==> src/rtl/gpio_debounce.sv <==
// Multi-channel GPIO debouncer: 2-flop synchronizer, shared sample-tick prescaler and a
// per-channel four-state FSM that accepts a level after STABLE_TICKS stable ticks.
module gpio_debounce #(
  parameter int unsigned NUM_CH       = 9,
  parameter int unsigned TICK_DIV     = 1000,
  parameter int unsigned STABLE_TICKS = 10
) (
  input  logic              clk,
  input  logic              rst,
  input  logic [NUM_CH-1:0] raw_in,
  output logic [NUM_CH-1:0] clean_out,
  output logic [NUM_CH-1:0] rise_pulse,
  output logic [NUM_CH-1:0] fall_pulse,
  output logic              any_event
);

  localparam int unsigned DivW = $clog2(TICK_DIV);
  localparam int unsigned CntW = (STABLE_TICKS > 1) ? $clog2(STABLE_TICKS) : 1;
  localparam logic [DivW-1:0] DivLast = DivW'(TICK_DIV - 1);
  localparam logic [CntW-1:0] CntLast = CntW'(STABLE_TICKS - 1);

  // Bit 1 of the encoding is the debounced level, so clean_out falls straight out of state.
  localparam logic [1:0] S_LOW       = 2'b00;
  localparam logic [1:0] S_WAIT_HIGH = 2'b01;
  localparam logic [1:0] S_HIGH      = 2'b11;
  localparam logic [1:0] S_WAIT_LOW  = 2'b10;

  logic [NUM_CH-1:0] sync1_q, sync_in;
  logic [DivW-1:0]   div_q;
  logic              tick;
  logic [1:0]        state_q [NUM_CH];
  logic [1:0]        state_d [NUM_CH];
  logic [CntW-1:0]   cnt_q   [NUM_CH];
  logic [CntW-1:0]   cnt_d   [NUM_CH];
  logic [NUM_CH-1:0] rise_d, fall_d, rise_q, fall_q;
  logic              any_q;

  assign tick = (div_q == DivLast);

  always_ff @(posedge clk) begin
    if (rst) begin
      sync1_q <= '0;
      sync_in <= '0;
      div_q   <= '0;
    end else begin
      sync1_q <= raw_in;
      sync_in <= sync1_q;
      div_q   <= tick ? '0 : div_q + 1'b1;
    end
  end

  always_comb begin
    for (int i = 0; i < NUM_CH; i++) begin
      state_d[i] = state_q[i];
      cnt_d[i]   = cnt_q[i];
      rise_d[i]  = 1'b0;
      fall_d[i]  = 1'b0;
      unique case (state_q[i])
        S_LOW: begin
          if (sync_in[i]) begin
            state_d[i] = S_WAIT_HIGH;
            cnt_d[i]   = '0;
          end
        end
        S_WAIT_HIGH: begin
          // A bounce back to low takes priority over a coincident tick.
          if (!sync_in[i]) begin
            state_d[i] = S_LOW;
            cnt_d[i]   = '0;
          end else if (tick) begin
            if (cnt_q[i] == CntLast) begin
              state_d[i] = S_HIGH;
              cnt_d[i]   = '0;
              rise_d[i]  = 1'b1;
            end else begin
              cnt_d[i] = cnt_q[i] + 1'b1;
            end
          end
        end
        S_HIGH: begin
          if (!sync_in[i]) begin
            state_d[i] = S_WAIT_LOW;
            cnt_d[i]   = '0;
          end
        end
        S_WAIT_LOW: begin
          if (sync_in[i]) begin
            state_d[i] = S_HIGH;
            cnt_d[i]   = '0;
          end else if (tick) begin
            if (cnt_q[i] == CntLast) begin
              state_d[i] = S_LOW;
              cnt_d[i]   = '0;
              fall_d[i]  = 1'b1;
            end else begin
              cnt_d[i] = cnt_q[i] + 1'b1;
            end
          end
        end
      endcase
    end
  end

  always_ff @(posedge clk) begin
    if (rst) begin
      for (int i = 0; i < NUM_CH; i++) begin
        state_q[i] <= S_LOW;
        cnt_q[i]   <= '0;
      end
      rise_q <= '0;
      fall_q <= '0;
      any_q  <= 1'b0;
    end else begin
      for (int i = 0; i < NUM_CH; i++) begin
        state_q[i] <= state_d[i];
        cnt_q[i]   <= cnt_d[i];
      end
      rise_q <= rise_d;
      fall_q <= fall_d;
      any_q  <= |(rise_d | fall_d);
    end
  end

  always_comb begin
    for (int i = 0; i < NUM_CH; i++) begin
      clean_out[i] = state_q[i][1];
    end
  end

  assign rise_pulse = rise_q;
  assign fall_pulse = fall_q;
  assign any_event  = any_q;

endmodule

==> config.mk <==
export PLATFORM = asap7
export DESIGN_NAME = gpio_debounce
export DESIGN_NICKNAME = d
export VERILOG_FILES = /design/src/rtl/gpio_debounce.sv
export SDC_FILE = /design/constraint.sdc
export NUM_CORES = 1
export LEC_CHECK = 0
export BUFFER_PORTS_ARGS = -buffer_cell BUFx2_ASAP7_75t_R
export CORE_MARGIN = 1
export CORE_UTILIZATION = 60
export CORNER = TC
export CTS_CLUSTER_DIAMETER = 8
export DETAILED_ROUTE_END_ITERATION = 10
export PLACE_DENSITY = 0.83
export SETUP_SLACK_MARGIN = 15.0
export SLEW_MARGIN = 10
export SYNTH_ARGS = -nofsm -noshare
export SYNTH_HDL_FRONTEND = slang
export SYNTH_SLANG_ARGS = --single-unit
export TNS_END_PERCENT = 20
==> constraint.sdc <==
# times in ps, capacitances in fF
create_clock -name clk -period 520 [get_ports clk]
set_input_delay 26 -clock clk [delete_from_list [all_inputs] [get_ports clk]]
set_output_delay 26 -clock clk [all_outputs]
set_load 0.5 [all_outputs]
==> impl_metrics.yaml, run 1 <==
logic_synthesis:
  synth.top_cells.by_area: "DFFHQNx1 42%, OA21x2 6.7%, INVx1 5.4%"
  yosys_register_bits: 101
  synth.distinct_cells: 36
  netlist.area_leader.share_pct: 41.8
  yosysTopAreaCell: "DFFHQNx1"
  syn_inst: 567
  syn_nets: 578
  syn-cell-area_um2: 70.5
  ys_seq_area_share_pct: 41.8
  syn_area_per_cell_um2: 0.124
  ys_warn_count: 3
grt:
  grt_pass1_wl_mm: 1.87
  grt_max_degree: 49
  grt-ovfl-total: 0
  grt_usage_pct: 8.48
  grt_pass1_vias: 4435
timing:
  clock_skew_ps: 4.55
  maxSlewViolCount: 0
  max_freq_ghz: 2.64
  setup_ws_ps: 141
  hold_violations: 0
  slew_headroom_pct: 34.4
  rsz0062_at_grt: "false"
  finalSetupViolCount: 0
  timing.hold.ws_ps: 8.28
  setup_tns_ps: 0
  fin_crit_ps: 379
  worst_slew_pin_slew_ps: 210
  fin_crit_sh_pct: 72.9
route:
  postRouteAntennaNets: 0
  top_layer: "M5"
  vias: 4825
  vias_per_cell: 6.99
  dr_wl_m4_um: 74
  drt_first_pass_iters: 4
  drc_errors: 0
  drt_iter0_markers: 97
  wire_per_inst_um: 1.62
  wl_m2_um: 435
  dr_wl_m3_um: 571
  totalWireLength_mm: 1.12
power_and_ir_drop:
  clockPowerShare_pct: 32.5
  ir_drop_mv: 2.74
  internal-power_uw: 295
  power.density_nw_per_um2: 4960
  power_frac_seq_pct: 61.8
  p_switching_uw: 85.0
  finalPower_uw: 380
  combPwrFrac_pct: 5.7
  power.leakage_nw: 70.4
  switching_share_pct: 22.4
clock_network:
  postCtsSetupBuffers: 0
  htreeDepth: 3
  cts.clk_slew.worst_paths_ps: 28
  cts_hold_buf: 18
  numCtsBuffers: 9
  insertion_delay_ps: 66
  cts_root_buffer: "BUFx4"
  numClockSinks: 101
  clk_path_buf_depth: 2
  tritoncts: "done"
  postCtsResizedCells: 0
critical_path:
  worstPathArrival_ps: 441
  start_kind: "flip-flop"
  crit_required_ps: 582
  path_max_fanout: 24
  timing.critical_path.to_type: "flip-flop"
  crit_type: "flip-flop to flip-flop"
placement:
  portBuffers: 38
  dp_hpwl_um: 796
  placedCellCount: 657
  pre_cts_ws_ps: 145
  place_congestion: 0.556
  place_area_um2: 73.6
floorplan:
  core_um2: 114
  rows: 39
  die_w_um: 12.8
  ios: 39
  die_y_um: 12.8
  die-area_um2: 165
  start_util_pct: 62.0
finish:
  final_area_um2: 76.5
  multi_input_area_um2: 35.0
  fillCellCount: 592
  final_nets: 619
  drive_gt1_share_pct: 28.1
  stdcell_count: 690
  regArea_um2: 29.5
  syn_to_final_growth_pct: 8.57
  antenna_cells_inserted: 0
  finalCoreUtilization_pct: 67.3
min_path:
  hp-class: "input pin to flip-flop"
run_status:
  status: "complete, no violations"
job:
  maxCapViolCount: 0
==> power groups by stage <==
stage / sequential (mW) / clock (mW) / combinational [mW]
3_3_place_gp: 0.244 / 0 / 0.0191
6_report: 0.235 / 0.123 / 0.0217
4_1_cts: 0.235 / 0.125 / 0.0216
3_5_place_dp: 0.245 / 0 / 0.0193
2_1_floorplan: 0.244 / 0 / 0.0176
5_1_grt: 0.235 / 0.132 / 0.0228
==> layout make-up <==
class,instances,share of cell area (%)
clock buffer,15,2.12
inverter,87,4.97
multi-input combinational,350,45.8
sequential,101,38.5
tap,78,2.97
timing repair buffer,59,5.68
==> final timing paths <==
path / start / end / slack [ps] / cells past startpoint
worst min-delay path: raw_in[2] / sync1_q[2]$_SDFF_PP0_ / 8 / 4
worst max-delay path: div_q[0]$_SDFF_PP0_ / cnt_q[0][9]$_SDFFE_PP0P_ / 141 / 7
worst max register to register: div_q[0]$_SDFF_PP0_ / cnt_q[0][9]$_SDFFE_PP0P_ / 141 / 7
worst min register to register: sync1_q[2]$_SDFF_PP0_ / sync_in[2]$_SDFF_PP0_ / 48 / 1
==> cell usage in the layout (no fill, tap or decap), types with 2 or more instances in the layout <==
| master | n |
|---|---|
| OR3x1 | 38 |
| OR5x1 | 3 |
| BUFx4 | 9 |
| NAND2x1 | 28 |
| XNOR2x2 | 3 |
| OR4x1 | 9 |
| AND3x1 | 25 |
| AO21x1 | 37 |
| OA211x2 | 6 |
| AND5x1 | 12 |
| AND2x2 | 27 |
| OAI21x1 | 11 |
| NOR3x1 | 2 |
| AOI21x1 | 23 |
| DFFHQNx1 | 101 |
| AND4x1 | 21 |
| NOR2x1 | 32 |
| XNOR2x1 | 3 |
| INVx1 | 87 |
| OR2x2 | 5 |
| BUFx4f | 3 |
| XOR2x2 | 3 |
| OA21x2 | 46 |
| BUFx2 | 58 |
| AO32x1 | 4 |
| BUFx3 | 3 |
| AO222x2 | 2 |
==> routing by layer <==
layer / track usage [%] / up-vias
M7: 0 / -
M6: 0 / 0
M5: 3.36 / 0
M4: 2.02 / 41
M3: 17.4 / 223
M2: 18.7 / 2556
M1: - / 2005
==> critical path: stages, from the launching register on <==
cell and delay (ps):
DFFHQNx1 72, NOR3x1 36, AND4x1 105, BUFx3 55, AND2x2 31, OA21x2 26
NOR2x1 10, AO32x1 37
==> synth_stat cells <==
master / number
XNOR2x1: 3
AO33x2: 1
OR4x1: 9
AND2x2: 27
DFFHQNx1: 101
OAI21x1: 11
AO32x1: 4
AND5x1: 12
AO222x2: 2
OR5x1: 3
OR5x2: 1
NAND2x1: 28
AOI21x1: 23
AND4x1: 21
NOR2x1: 32
OAI22x1: 1
OR2x2: 5
OR3x1: 38
BUFx3: 1
OA21x2: 46
AO221x1: 1
OA33x2: 1
NAND3x1: 1
OA211x2: 6
XNOR2x2: 3
AO21x1: 37
INVx1: 87
NOR2x2: 1
NOR3x1: 2
AND3x1: 25
BUFx6f: 1
OR4x2: 1
BUFx2: 27
AO22x1: 1
XOR2x2: 3
OA22x2: 1
==> registers in the layout, indices dropped and copies added, names as in the netlist <==
| register | flops |
|---|---|
| cnt_q | 36 |
| state_q | 18 |
| div_q | 10 |
| fall_pulse | 9 |
| rise_pulse | 9 |
| sync1_q | 9 |
| sync_in | 9 |
| any_event | 1 |
==> cells by family after synthesis <==
kind of cell,synth area share (%)
flip-flops,41.8
XOR/XNOR,2.11
AND/OR/NAND/NOR,27.3
AO/OA/AOI/OAI,20.3
buffers and inverters,8.52
(Power assumes the default switching activity.)
==> run 2, diff against run 1 <==
==> constraint.sdc (replaced) <==
# times in ps, capacitances in fF
create_clock -name clk -period 380 [get_ports clk]
set_input_delay 19 -clock clk [delete_from_list [all_inputs] [get_ports clk]]
set_output_delay 19 -clock clk [all_outputs]
set_load 0.5 [all_outputs]
==> run 2 against run 1 <==
Net effect:
- global-route usage increased by 0.40 points
- non-clock buffer count increased by 16
- combinational power increased by 47%
- largest power group unchanged
- highest routed layer unchanged
==> impl_metrics.yaml, run 2 (synthesis results as in run 1) <==
timing:
  fin_crit_ps: 342
  max_freq_ghz: 2.92
  setup_tns_ps: 0
  fin_crit_sh_pct: 90.0
  maxSlewViolCount: 0
  rsz0062_at_grt: "false"
  finalSetupViolCount: 0
  clock_skew_ps: 4.73
  hold_violations: 0
  slew_headroom_pct: 68.2
  worst_slew_pin_slew_ps: 102
finish:
  syn_to_final_growth_pct: 11.4
  layout_common_cells: "101 x DFFHQNx1, 87 x INVx1, 70 x BUFx2"
  final_common_cell: "DFFHQNx1"
  largest_reg_flops: 36
  antenna_cells_inserted: 0
  drive_gt1_share_pct: 30.0
  largestRegisters: "cnt_q (36), state_q (18), div_q (10)"
  top_register: "cnt_q"
  stdcell_count: 707
  finalCoreUtilization_pct: 69.0
  final_nets: 635
grt:
  grt_pass1_vias: 4612
  grt_pass1_wl_mm: 1.95
  grt_usage_pct: 8.88
  grt_max_degree: 40
  grt-ovfl-total: 0
critical_path:
  worstPathArrival_ps: 395
  crit_type: "flip-flop to flip-flop"
  rrSetupSlack_ps: 38
  timing.critical_path.to_type: "flip-flop"
  critical-path-max-stage-delay_ps: 87
  crit_required_ps: 433
  crit_top_cell: "OA21x2"
  path_cells: "OR3x1 -> OR5x2 -> OR5x1 -> OA21x2 -> OA21x2 -> NOR2x2"
  cp_slowest_cell: "OR5x2"
  start_kind: "flip-flop"
  path_max_fanout: 16
route:
  dr_wl_m3_um: 580
  wl_m2_um: 424
  drc_errors: 0
  vias_per_cell: 6.99
  drt_iter0_markers: 89
  wire_per_inst_um: 1.62
  drt_first_pass_iters: 4
  postRouteAntennaNets: 0
  vias: 4941
  dr_wl_m4_um: 96
  totalWireLength_mm: 1.15
floorplan:
  start_util_pct: 62.0
  die_y_um: 12.8
  ios: 39
  rows: 39
  die_w_um: 12.8
  die-area_um2: 165
  core_um2: 114
run_status:
  status: "complete, no violations"
clock_network:
  numCtsBuffers: 9
  numClockSinks: 101
  cts.clk_slew.worst_paths_ps: 27
  htreeDepth: 3
  cts_root_buffer: "BUFx4"
  clk_path_buf_depth: 2
  tritoncts: "done"
  insertion_delay_ps: 66
power_and_ir_drop:
  finalPower_uw: 574
  ir_drop_mv: 3.98
  power.density_nw_per_um2: 7310
  power.leakage_nw: 73.3
min_path:
  hp-class: "input pin to flip-flop"
placement:
  dp_hpwl_um: 810
  place_congestion: 0.553
  placedCellCount: 661
  portBuffers: 38
job:
  maxCapViolCount: 0
-- run 2: cell types whose count changed in the layout (fill, tap and decap cells not counted), sizes merged --
cell  before  now
BUF       74   91
-- run 2: through the flow --
stage	cell area [um2]	worst slack, ps	hold WS [ps]
4_1_cts	78.3	39.1	0.107
6_report	78.5	38.0	15.0
5_1_grt	78.5	30.6	11.8
2_1_floorplan	70.5	70.7	25.0
3_5_place_dp	73.9	39.1	41.7
3_3_place_gp	73.9	43.9	41.7
-- run 2: final timing paths --
kind	startpoint	to	depth (start not counted)
setup / recovery	div_q[0]$_SDFF_PP0_	state_q[0][3]$_SDFFE_PP0P_	6
hold / removal	rst	div_q[2]$_SDFF_PP0_	5
setup reg to reg	div_q[0]$_SDFF_PP0_	state_q[0][3]$_SDFFE_PP0P_	6
hold reg to reg	sync1_q[1]$_SDFF_PP0_	sync_in[1]$_SDFF_PP0_	1
-- run 2: what timing repair did --
item                                   in CTS  in global routing
hold buffers                               28                  2
endpoints found under the hold margin      15                  2
resized for setup                           0                  0
setup buffers                               0                  0
-- run 2: power breakdown --
part / internal [mW] / switching [mW]
logic: 0.0156 / 0.0162
registers: 0.316 / 0.00522
clock network: 0.121 / 0.101
total: 0.452 / 0.122
-- run 2: layout make-up --
cell class	instances	area (um2)
fillers	563	35.2
flip-flops and latches	101	29.5
repair buffers	75	5.57
well taps	78	2.27
inverters	87	3.81
multi-input cells	350	35.0
clock buffers	16	2.38
-- run 2: layer usage --
layer	GRT usage, %	up-vias	share of wire [%]
M1	-	2040	-
M2	19.3	2594	37
M3	18.5	258	51
M4	1.97	49	8.4
M5	3.59	0	3.8
M6	0	0	0
M7	0	-	0
-- run 2: worst max-delay path: cells and delay by family (launching register included) --
family	cells	cell delay [ps]
AOI/OAI and AO/OA	2	54
DFF	1	72
and+or+nand+nor	4	201
==> run 3, diff against run 2 <==
--- a/config.mk
+++ b/config.mk
@@ -5,12 +5,14 @@
 export SDC_FILE = /design/constraint.sdc
 export NUM_CORES = 1
 export LEC_CHECK = 0
+export ABC_AREA = 1
 export BUFFER_PORTS_ARGS = -buffer_cell BUFx2_ASAP7_75t_R
 export CORE_MARGIN = 1
 export CORE_UTILIZATION = 60
 export CORNER = TC
 export CTS_CLUSTER_DIAMETER = 8
 export DETAILED_ROUTE_END_ITERATION = 10
+export GPL_TIMING_DRIVEN = 1
 export PLACE_DENSITY = 0.83
 export SETUP_SLACK_MARGIN = 15.0
 export SLEW_MARGIN = 10
==> run 3 against run 2 <==
Net effect:
- sequential power barely moved
- core utilization is 0.19 points higher
- clock power up 6%
- largest power group unchanged
- clock-buffer cell count decreased by 2
- worst hold slack worse by 10 ps
- global-route usage down 0.34 points
- sequential cell count stayed put
==> impl_metrics.yaml, run 3 <==
critical_path:
  path_cells: "INVx2 -> NOR2x2 -> NAND3x2 -> NOR2x2 -> INVx1 -> OR3x1 -> AO21x1 -> AOI21x1"
  reg2regPathDepth: 8
  cp_slowest_cell: "DFFHQNx1"
  regToRegStartpoint: "div_q[4]$_SDFF_PP0_"
  reg2reg_to: "cnt_q[0][14]$_SDFFE_PP0P_"
  path_max_fanout: 17
  crit_required_ps: 434
  crit_top_cell: "NOR2x2"
  start_kind: "flip-flop"
  timing.critical_path.to_type: "flip-flop"
  crit_type: "flip-flop to flip-flop"
  critical-path-max-stage-delay_ps: 72
  rrSetupSlack_ps: 64
  worstPathArrival_ps: 370
timing:
  setup_tns_ps: 0
  setup_ws_ps: 64.4
  rsz0062_at_grt: "false"
  slew_headroom_pct: 63.7
  fin_crit_sh_pct: 83.0
  worst_slew_pin_slew_ps: 116
  fin_crit_ps: 316
  finalSetupViolCount: 0
  clock_skew_ps: 4.49
  max_freq_ghz: 3.17
  hold_violations: 0
  maxSlewViolCount: 0
logic_synthesis:
  ys_warn_count: 3
  synth_common_cells: "101 x DFFHQNx1, 92 x INVx1, 67 x NOR2x1"
  synth_xor_area_share_pct: 0.435
  syn_area_per_cell_um2: 0.125
  synth_comb_area_leader: "simple AND/OR/NAND/NOR gates"
  synth.top_cells.by_area: "DFFHQNx1 40%, NOR2x1 7.9%, NAND2x1 6.4%"
  synth-adder-area-share_pct: 0
  synth-simple-area-share_pct: 34.7
  ys_seq_area_share_pct: 39.9
  yosys_register_bits: 101
  syn-cell-area_um2: 73.8
  syn_nets: 603
  syn_inst: 592
  ys.flop_type: "DFFHQNx1"
  synth_most_common_cell: "DFFHQNx1"
  synth.distinct_cells: 35
  async_flop_share_pct: 0
  netlist.area_leader.share_pct: 39.9
  synth-compound-area-share_pct: 16.9
  yosysTopAreaCell: "DFFHQNx1"
run_status:
  status: "complete, no violations"
floorplan:
  start_util_pct: 62.0
  rows: 40
  die_y_um: 13.1
  die_w_um: 13.1
  ios: 39
  die-area_um2: 171
  core_um2: 119
clock_network:
  htreeDepth: 3
  cts_hold_buf: 22
  cts.clk_slew.worst_paths_ps: 29
  numClockSinks: 101
  numCtsBuffers: 9
  tritoncts: "done"
  insertion_delay_ps: 67
  postCtsResizedCells: 0
  clk_path_buf_depth: 2
  postCtsSetupBuffers: 0
  cts_root_buffer: "BUFx4"
finish:
  largest_reg_flops: 36
  multi_input_area_um2: 38.4
  top_register: "cnt_q"
  layout_common_cells: "101 x DFFHQNx1, 91 x INVx1, 67 x NOR2x1"
  regArea_um2: 29.5
  drive_gt1_share_pct: 25.5
  final_nets: 664
  antenna_cells_inserted: 0
  syn_to_final_growth_pct: 11.6
  fillCellCount: 591
  largestRegisters: "cnt_q (36), state_q (18), div_q (10)"
  final_common_cell: "DFFHQNx1"
grt:
  grt-ovfl-total: 0
  grt_max_degree: 27
  grt_pass1_wl_mm: 1.92
  grt_usage_pct: 8.54
  grt_pass1_vias: 4641
route:
  vias: 4800
  drt_iter0_markers: 66
  vias_per_cell: 6.50
  drt_first_pass_iters: 4
  postRouteAntennaNets: 0
  drc_errors: 0
  totalWireLength_mm: 1.12
  wire_per_inst_um: 1.52
min_path:
  hp-class: "input pin to flip-flop"
  min_to: "sync1_q[1]$_SDFF_PP0_"
  whs_path_depth: 4
  hold_start: "raw_in[1]"
placement:
  place_congestion: 0.556
  portBuffers: 38
  dp_hpwl_um: 834
  pre_cts_ws_ps: 66.0
power_and_ir_drop:
  ir_drop_mv: 6.74
  power.density_nw_per_um2: 7120
  power.leakage_nw: 74.3
job:
  maxCapViolCount: 0
==> run 3: cells by family after synthesis <==
kind of cell,after synthesis
flops,101
compound gates,115
buf+inv,115
xor+xnor,2
simple gates,259
==> run 3: power breakdown <==
part | leakage, nW | internal [mW] | switching (mW)
sequential | 22.3 | 0.316 | 0.00382
clock | 3.58 | 0.130 | 0.105
combinational | 48.5 | 0.0134 | 0.0183
==> run 3: worst max path at each step <==
stage	from	endpoint	slack [ps]	cells after the start
finish	div_q[4]$_SDFF_PP0_	cnt_q[0][14]$_SDFFE_PP0P_	64	8
global route	div_q[4]$_SDFF_PP0_	cnt_q[0][14]$_SDFFE_PP0P_	50	8
global placement	div_q[4]$_SDFF_PP0_	cnt_q[0][14]$_SDFFE_PP0P_	73	8
floorplan	div_q[0]$_SDFF_PP0_	cnt_q[0][22]$_SDFFE_PP0P_	96	8
CTS	div_q[4]$_SDFF_PP0_	cnt_q[0][14]$_SDFFE_PP0P_	65	8
detailed placement	div_q[4]$_SDFF_PP0_	cnt_q[0][14]$_SDFFE_PP0P_	66	8
==> run 3: cell type report <==
| type | count | share of cell area [%] |
|---|---|---|
| Tap cell | 80 | 2.83 |
| Clock inverter | 2 | 0.177 |
| Multi-Input combinational cell | 376 | 46.7 |
| Sequential cell | 101 | 35.8 |
| Inverter | 93 | 4.98 |
| Timing Repair Buffer | 72 | 6.64 |
| Clock buffer | 14 | 2.92 |
==> run 3: critical path, delay by kind of cell (launching register included) <==
| kind | cells | cell delay [ps] |
|---|---|---|
| AND/OR/NAND/NOR | 4 | 118 |
| flip-flops | 1 | 72 |
| buffers and inverters | 2 | 68 |
| AO/OA/AOI/OAI | 2 | 40 |
==> run 3: per-layer routing <==
metal / global-route usage (%) / routed length, um
M2: 17.9 / 436
M3: 18.3 / 576
M4: 2.18 / 73
M5: 3.11 / 34
M6: 0 / 0
M7: 0 / 0
==> run 3: through the flow <==
stage                     cells  power, mW  hold slack, ps  area (um2)  util, %
after floorplan             592      0.356            26.0        73.8        -
after global placement      695      0.360            42.8        77.8     65.4
after detailed placement    695      0.360            43.2        77.8     65.4
after CTS                   733      0.588           0.144        82.0     68.9
after global routing        738      0.600           0.321        82.3     69.2
final                       738      0.586            4.68        82.3     69.2
